[src/rtl/peak_period_meter.sv]
// peak_period_meter: measures peak-to-peak sample distance with a running average, amplitude, count, gap timeout and stream-stop freeze
//   clk, rst (async, active-high)
//   sample_en  : one upstream sample consumed this cycle
//   peak_valid : peak strobe, peak_data : signed peak value
//   src_stop   : end of stream, freezes all outputs
//   period/period_avg/avg_valid : last distance, windowed mean, window-full flag
//   peak_amp/peak_cnt           : latest peak value, saturating peak count
//   meas_valid : 1-cycle pulse on period update, timeout : sticky gap timeout, done : stream ended
module peak_period_meter #(
  parameter int N = 16,
  parameter int CW = 16,
  parameter int AVG_LOG2 = 2,
  parameter int MAX_GAP = 1000
)(
  input  logic          clk,
  input  logic          rst,
  input  logic          sample_en,
  input  logic          peak_valid,
  input  logic [N-1:0]  peak_data,
  input  logic          src_stop,
  output logic [CW-1:0] period,
  output logic [CW-1:0] period_avg,
  output logic          avg_valid,
  output logic [N-1:0]  peak_amp,
  output logic [7:0]    peak_cnt,
  output logic          meas_valid,
  output logic          timeout,
  output logic          done
);
  localparam int W = 1 << AVG_LOG2;
  localparam int SW = CW + AVG_LOG2;
  localparam int FW = AVG_LOG2 + 1;
  typedef enum logic [1:0] {IDLE, ARMED, MEAS, DONE} state_t;
  state_t st, nxt;
  logic [CW-1:0] gap, gap_inc;
  logic [CW-1:0] win [W];
  logic [AVG_LOG2-1:0] ptr;
  logic [SW-1:0] sum;
  logic [FW-1:0] fill;
  logic active, first, meas, tmo;
  assign period_avg = sum[SW-1:AVG_LOG2];
  always_ff @(posedge clk or posedge rst)
    if (rst) st <= IDLE;
    else st <= nxt;
  always_comb begin
    active = st == ARMED || st == MEAS;
    gap_inc = &gap ? gap : gap + CW'(sample_en);
    first = st == ARMED && peak_valid;
    meas = st == MEAS && peak_valid;
    // a peak in the same cycle as the gap limit wins over the timeout
    tmo = active && !peak_valid && gap_inc >= CW'(MAX_GAP);
    nxt = src_stop ? DONE :
          st == IDLE && sample_en ? ARMED :
          first || meas ? MEAS :
          tmo ? ARMED : st;
  end
  always_ff @(posedge clk or posedge rst)
    if (rst) begin
      gap <= '0;
      ptr <= '0;
      sum <= '0;
      fill <= '0;
      for (int i = 0; i < W; i++) win[i] <= '0;
      period <= '0;
      avg_valid <= 1'b0;
      peak_amp <= '0;
      peak_cnt <= '0;
      meas_valid <= 1'b0;
      timeout <= 1'b0;
      done <= 1'b0;
    end else begin
      meas_valid <= meas;
      if (nxt == DONE) done <= 1'b1;
      if (active) gap <= first || meas || tmo ? '0 : gap_inc;
      if (first || meas) begin
        peak_amp <= peak_data;
        peak_cnt <= peak_cnt + 8'(peak_cnt != 8'hff);
      end
      if (meas) begin
        period <= gap_inc;
        win[ptr] <= gap_inc;
        ptr <= ptr + 1'b1;
        // slots not yet written hold 0, so the subtraction is exact while filling
        sum <= sum + SW'(gap_inc) - SW'(win[ptr]);
        if (!avg_valid) fill <= fill + 1'b1;
        avg_valid <= avg_valid | (fill == FW'(W - 1));
      end
      if (tmo) begin
        timeout <= 1'b1;
        ptr <= '0;
        sum <= '0;
        fill <= '0;
        avg_valid <= 1'b0;
        for (int i = 0; i < W; i++) win[i] <= '0;
      end
    end
endmodule

[config.mk]
export PLATFORM = asap7
export DESIGN_NAME = peak_period_meter
export DESIGN_NICKNAME = d
export VERILOG_FILES = /design/src/rtl/peak_period_meter.sv
export SDC_FILE = /design/constraint.sdc
export NUM_CORES = 1
export LEC_CHECK = 0
export BUFFER_PORTS_ARGS = -buffer_cell BUFx3_ASAP7_75t_R
export CORE_ASPECT_RATIO = 0.8
export CORE_MARGIN = 1
export CORE_UTILIZATION = 40
export CORNER = BC
export CTS_CLUSTER_SIZE = 14
export DETAILED_ROUTE_END_ITERATION = 8
export GPL_TIMING_DRIVEN = 0
export HOLD_SLACK_MARGIN = 2.0
export PLACE_DENSITY = 0.58
export SYNTH_ARGS = -nofsm -noshare
export SYNTH_HDL_FRONTEND = slang
export SYNTH_SLANG_ARGS = --single-unit
[constraint.sdc]
# times in ps, capacitances in fF
create_clock -name clk -period 565 [get_ports clk]
set_input_delay 56.5 -clock clk [delete_from_list [all_inputs] [get_ports clk]]
set_output_delay 56.5 -clock clk [all_outputs]
set_load 2 [all_outputs]
==> results of run 1 <==
## synthesized netlist by cell type, types with 3 or more instances
cell,count,share of area (%)
OA21x2,35,2.8
BUFx2,56,3.2
AO31x2,3,0.56
OA211x2,27,2.5
OR4x1,12,0.97
OR2x2,26,1.8
AOI21x1,7,0.65
OAI22x1,77,8.9
OAI21x1,28,2.6
MAJx2,18,1.9
NAND3x1,4,0.51
AND2x2,30,2.1
OR3x1,19,1.3
AND3x1,15,1.0
AO21x1,56,3.9
NAND2x1,47,3.3
NOR2x1,16,1.1
XOR2x2,24,3.1
XNOR2x2,24,3.1
INVx1,110,3.8
AO22x1,3,0.31
FAx1,16,2.6
NAND2x2,4,0.46
DFFASRHQNx1,149,45
BUFx3,6,0.42
## flip-flops by register name, summed over array words and instances (netlist names)
signal	flops
avg_valid	1
done	1
fill	3
gap	16
meas_valid	1
peak_amp	16
peak_cnt	8
period	16
ptr	2
st	2
sum	18
timeout	1
win	64
## layer usage
metal / up-vias / GRT usage (%) / wire length [um]
M3: 519 / 15.9 / 1280
M7: - / 0 / 0
M5: 0 / 2.03 / 73
M4: 75 / 1.95 / 232
M2: 5244 / 25.0 / 1320
M1: 3127 / - / -
M6: 0 / 0 / 0
## cells by family after synthesis
group | after synthesis | synth area share, %
buffers and inverters | 176 | 7.86
xor gates and xnor gates | 48 | 6.11
adders and majority gates | 34 | 4.46
other | 1 | 0.0347
DFF | 149 | 44.8
and+or+nand+nor | 181 | 13.5
AOI/OAI and AO/OA | 243 | 23.2
## through the flow
stage | utilization (%) | power, uW | setup TNS (ps)
2_1_floorplan | - | 2090 | 0
6_report | 48.1 | 2680 | 0
4_1_cts | 47.9 | 2690 | 0
3_5_place_dp | 46.3 | 2310 | -29.0
5_1_grt | 48.1 | 2780 | 0
3_3_place_gp | 46.1 | 2310 | -29.4
## power by group
group          switching (uW)  internal, uW  leakage (uW)
Combinational             772           936        0.0571
Clock                     165           206       0.00439
Sequential               97.7           505        0.0177
Total                    1030          1650        0.0792
## cell type report
cell class | count | area [sq um]
buffer | 65 | 5.02
timing repair buffer | 93 | 8.47
tie | 149 | 6.52
fill | 1640 | 161
multi-input combinational | 506 | 59.6
inverter | 111 | 4.93
tap | 116 | 3.38
clock inverter | 11 | 0.904
clock buffer | 20 | 3.95
sequential | 149 | 56.5
## worst max path at each step
stage / start / to
2_1_floorplan: gap[6] / sum[16]
3_5_place_dp: gap[6] / sum[16]
4_1_cts: gap[6] / sum[16]
5_1_grt: gap[6] / sum[16]
6_report: gap[6] / sum[16]
3_3_place_gp: gap[6] / sum[16]
## worst register-to-register path, stage delays in order (launching register included)
cell and delay (ps):
DFFASRHQNx1 59, OR4x1 48, NOR3x1 25, AND2x2 21, BUFx2 26, NOR2x1 40
FAx1 75, BUFx2 26, MAJx2 26, AO221x1 24, AO22x1 21, AO21x1 22
AO21x1 26, AO21x1 21, XNOR2x2 21, OA21x2 18, OAI21x1 8
## timing repair
action | in CTS | in global routing
setup buffers | 2 | 0
hold buffers | 0 | 9
endpoints found under the setup margin | 3 | 0
hold endpoints to repair | 0 | 9
==> metrics.txt, run 1 <==
Tot GR Track Use=9.07%; Avg Vias per Cell=between 7 and 8; Worst IR Drop VDD=about 7.7 mV; fin area=149 sq um; Worst EP required=between 600 and 700 ps; Max Slew Vio Count=0; Syn Inst Count=roughly 830; First-pass DRT Iterations=4; io pins=a little over 80; Least-Margin Pin Slew=142 ps; Worst-Skew Late Latency=64 ps; setup violators final=0; critical path arrival=around 570 ps; largest net degree at the start of global routing=60; Area after DPL=around 140 sq um; pre-CTS setup slack=-17.4 ps; Core Region=310 sq um; Root Driver=BUFx4; leakage=0.0792 uW; Worst-path clk slew=roughly 15 ps; Mapped Avg Cell Area=between 0.15 and 0.2 sq um; yosys warns=1; asr flop ratio synth=100%; Cell Pwr Density=roughly 18000 nW/um^2; Worst Hold Depth=2; CP max-delay cell=FAx1; TritonCTS clock tree=built; most frequent cell on the critical path=AO21x1; Max Freq=around 1900 MHz; Crit path max-delay family=compound AO/OA/AOI/OAI gates; crit path capture type=register; ys flop type=DFFASRHQNx1; I/O Buffers=80; hold slack=5.61 ps; final worst path period need=approximately 520 ps; max_slew headroom=between 50% and 60%; clock buffer depth=2; Placement Rows=slightly below 60; Synth Cell Area=roughly 130 sq um; drt total wl=approximately 2900 um; Hold WC Path Type=primary input to register; RSZ-0062 raised after global routing=false; worst-path cell chain=OR4x1 > NOR3x1 > AND2x2 > BUFx2 > NOR2x1 > FAx1 > BUFx2 > MAJx2 > AO221x1 > AO22x1 > AO21x1 > AO21x1 > AO21x1 > XNOR2x2 > OA21x2 > OAI21x1; hold path startpoint=peak_data[12]; DRC Markers=0; remaining antenna violation count after routing=0; Critical Path Source Type=register; RePlAce Congestion=about 0.58; Vert. Die Dim=17.9 um; Seq/Total Area, Yosys=about 45%; Antenna Cells=0; FF-to-FF End=sum[16]; vias in the first global route=7522; Worst R2R Path Depth=16; Final Instance Count excl. Fillers=~1.2k; Yosys reg bits=roughly 150; final worst slack=between 40 and 50 ps; Tcrit/Tclk final=92.5%; R2R Setup Slk=42 ps; Buf/Inv on CP=2; H-tree Lvls=4; Initial Utilization=40.6%; slowest stage delay, CP=approximately 70 ps; global route overflow=0; layout net count=around 1.1k; status=completed; share of cells above drive strength 1=about a third; vias=8965; die area=between 300 and 400 sq um; leading cell types in the layout, fill and taps excluded=DFFASRHQNx1 (149), TIEHIx1 (149), INVx1 (109); max_cap viols=0; P&R area growth vs syn=18.4%; hpwl dp=about 2200 um; Die Wd=21.9 um; CTS Buf Count=17; CP Depth=16; final hold vios=0; FF-to-FF Start=gap[6]; Initial DRC Count=~140; clock net sink count=around 150; Cells after DPL=between 1k and 1.5k; Netlist cell types=39; first-pass GRT wire length=around 4400 um; Hold Path Sink=peak_amp[12]; CP max FO=10; crit path kind=register to register; Routed wire per std cell=2.38 um; clk_skew=between 4 and 5 ps; PostCTS Resize Cnt=0
(Power assumes the default switching activity.)
==> inputs of run 2 (changes only) <==
==> constraint.sdc (replaced) <==
# times in ps, capacitances in fF
create_clock -name clk -period 590 [get_ports clk]
set_input_delay 59 -clock clk [delete_from_list [all_inputs] [get_ports clk]]
set_output_delay 59 -clock clk [all_outputs]
set_load 2 [all_outputs]
==> run 2 against run 1 <==
Against the previous run: register-to-register slack improved by 25 ps; sequential share of layout area rose by 0.17 points; sequential cell count unchanged; combinational power down 4%; via count is 0.86% lower; maximum frequency about the same; first-iteration DRC count increased by 12%; non-clock buffer count shrank 9; utilization decreased by 0.21 points; global-route usage hardly changed; clock skew increased by 0.11 ps.
==> metrics.txt, run 2 (synthesis results as in run 1) <==
sequential power share=22.5% (about the same); Worst Hold Depth=2 (unchanged); RSZ-0062 raised after global routing=false; final worst slack=67.2 ps (+24.8 ps); max_slew headroom=55.7% (about the same); CTS Buf Count=17 (unchanged); Setup TNS=0 ps (unchanged); sw frac=38.6% (about the same); Combinational Power Share=63.7% (about the same); drt total wl=2920 um (+0.28%); Area after DPL=144 sq um (unchanged); vias in the first global route=7517 (-0.066%); Placement Rows=58 (unchanged); Cell Pwr Density=17300 nW/um^2 (-3.8%); final core occ=47.9% (-0.21 points); Initial DRC Count=160 (+12%); largest registers=win x64, sum x18; Worst R2R Path Depth=16 (unchanged); Clk network pwr share=13.9% (about the same); crit path kind=register to register; Critical Path Source Type=register; max reg flops=64 (unchanged); Cells after DPL=1178 (unchanged); Least-Margin Pin Slew=142 ps (-0.0898 ps); Root Driver=BUFx4; Die Wd=21.9 um (unchanged); clk_skew=4.91 ps (+0.110 ps); CP max FO=10 (unchanged); crit path capture type=register; I/O Buffers=80 (unchanged); remaining antenna violation count after routing=0 (unchanged); max_cap viols=0 (unchanged); Core Region=310 sq um (unchanged); FF-to-FF End=sum[16]; Initial Utilization=40.6% (unchanged); status=completed; clock net sink count=149 (unchanged); largest net degree at the start of global routing=60 (unchanged); clock buffer depth=2 (unchanged); final hold vios=0 (unchanged); hpwl dp=2150 um (unchanged); hold_buf cts=0 (unchanged); final worst path period need=523 ps (+0.199 ps); Tot GR Track Use=9.06% (-0.011 points); Biggest register=win; Psw=992 uW (-4.1%); H-tree Lvls=4 (unchanged); die area=391 sq um (unchanged); PostCTS Resize Cnt=0 (unchanged); leading cell types in the layout, fill and taps excluded=DFFASRHQNx1 (149), TIEHIx1 (149), INVx1 (109); area occupied by multi-input gates=59.6 sq um (unchanged); leakage=0.0788 uW (-0.49%); FILL cells=1639 (-0.061%); RePlAce Congestion=0.584 (unchanged); share of cells above drive strength 1=34.4% (-0.53 points); Worst EP required=637 ps (+25 ps); Hold WC Path Type=primary input to register; setup violators final=0 (unchanged); R2R Setup Slk=67 ps (+25 ps); layout net count=1120 (-0.80%); Final Instance Count excl. Fillers=1211 (-0.74%); pre-CTS setup slack=7.61 ps (+25.0 ps); TritonCTS clock tree=built; Worst IR Drop VDD=7.35 mV (-4.2%); io pins=81 (unchanged); Hold Path Sink=peak_amp[1]; Antenna Cells=0 (unchanged); Worst-Skew Late Latency=64 ps (about the same); FF-to-FF Start=gap[6]; Worst-path clk slew=15 ps (about the same); vias=8888 (-0.86%); register area=56.5 sq um (unchanged); Avg Vias per Cell=7.34 (-0.12%); First-pass DRT Iterations=4 (unchanged); Max Freq=1910 MHz (about the same); Power Internal=1580 uW (-4.3%); global route overflow=0 (unchanged); Routed wire per std cell=2.41 um (+1.0%); Tcrit/Tclk final=88.6% (-3.9 points); DRC Markers=0 (unchanged); Vert. Die Dim=17.9 um (unchanged); first-pass GRT wire length=4400 um (-0.14%); Max Slew Vio Count=0 (unchanged); P&R area growth vs syn=17.9%; fin area=149 sq um (-0.44%); critical path arrival=569 ps (about the same); hold path startpoint=peak_data[1]
[run 2: cell types whose count changed in the layout (fill, tap and decap cells not counted)]
cell / before / now
BUFx2: 65 / 56
[run 2: worst max-delay path by stage]
stage,start,endpoint,slack (ps)
floorplan,gap[6],sum[16],61
global placement,gap[6],sum[16],8
detailed placement,gap[6],sum[16],8
CTS,gap[6],sum[16],2
global route,gap[6],sum[16],53
finish,gap[6],sum[16],67
[run 2: through the flow]
stage	hold slack, ps	total power (uW)
after floorplan	36.0	2000
after global routing	3.78	2660
after CTS	5.79	2570
after global placement	37.9	2210
final	7.19	2570
after detailed placement	37.7	2210
[run 2: area by class of cell]
cell class,instances,share of cell area (%)
plain buffers,65,3.37
clock buffers,20,2.66
clock inverters,11,0.608
inverters,111,3.32
multi-input cells,506,40.1
flip-flops and latches,149,38.0
well taps,116,2.28
tie cells,149,4.38
repair buffers,84,5.26
[run 2: per-layer routing]
layer	track usage (%)	wire, um	up-vias
M2	25.0	1330	5220
M1	-	-	3109
M7	0	0	-
M4	1.95	224	76
M3	15.9	1280	483
M5	2.03	75	0
M6	0	0	0
[run 2: power groups by stage]
stage          Combinational, uW  Sequential (uW)  Clock (uW)
3_3_place_gp                1620              591           0
3_5_place_dp                1620              585           0
6_report                    1640              577         356
5_1_grt                     1710              584         372
4_1_cts                     1630              578         360
2_1_floorplan               1420              579           0
[run 2: worst max-delay path, cell delays in order, from the launching register on]
cell,delay (ps)
DFFASRHQNx1,59
OR4x1,48
NOR3x1,24
AND2x2,20
BUFx2,26
NOR2x1,39
FAx1,70
BUFx2,26
MAJx2,25
AO221x1,24
AO22x1,21
AO21x1,22
AO21x1,25
AO21x1,20
XNOR2x2,20
OA21x2,18
OAI21x1,8
[run 2: repair_timing]
| action | in CTS | in global routing |
|---|---|---|
| endpoints found under the hold margin | 0 | 0 |
| setup buffers | 0 | 2 |
| endpoints found under the setup margin | 0 | 3 |
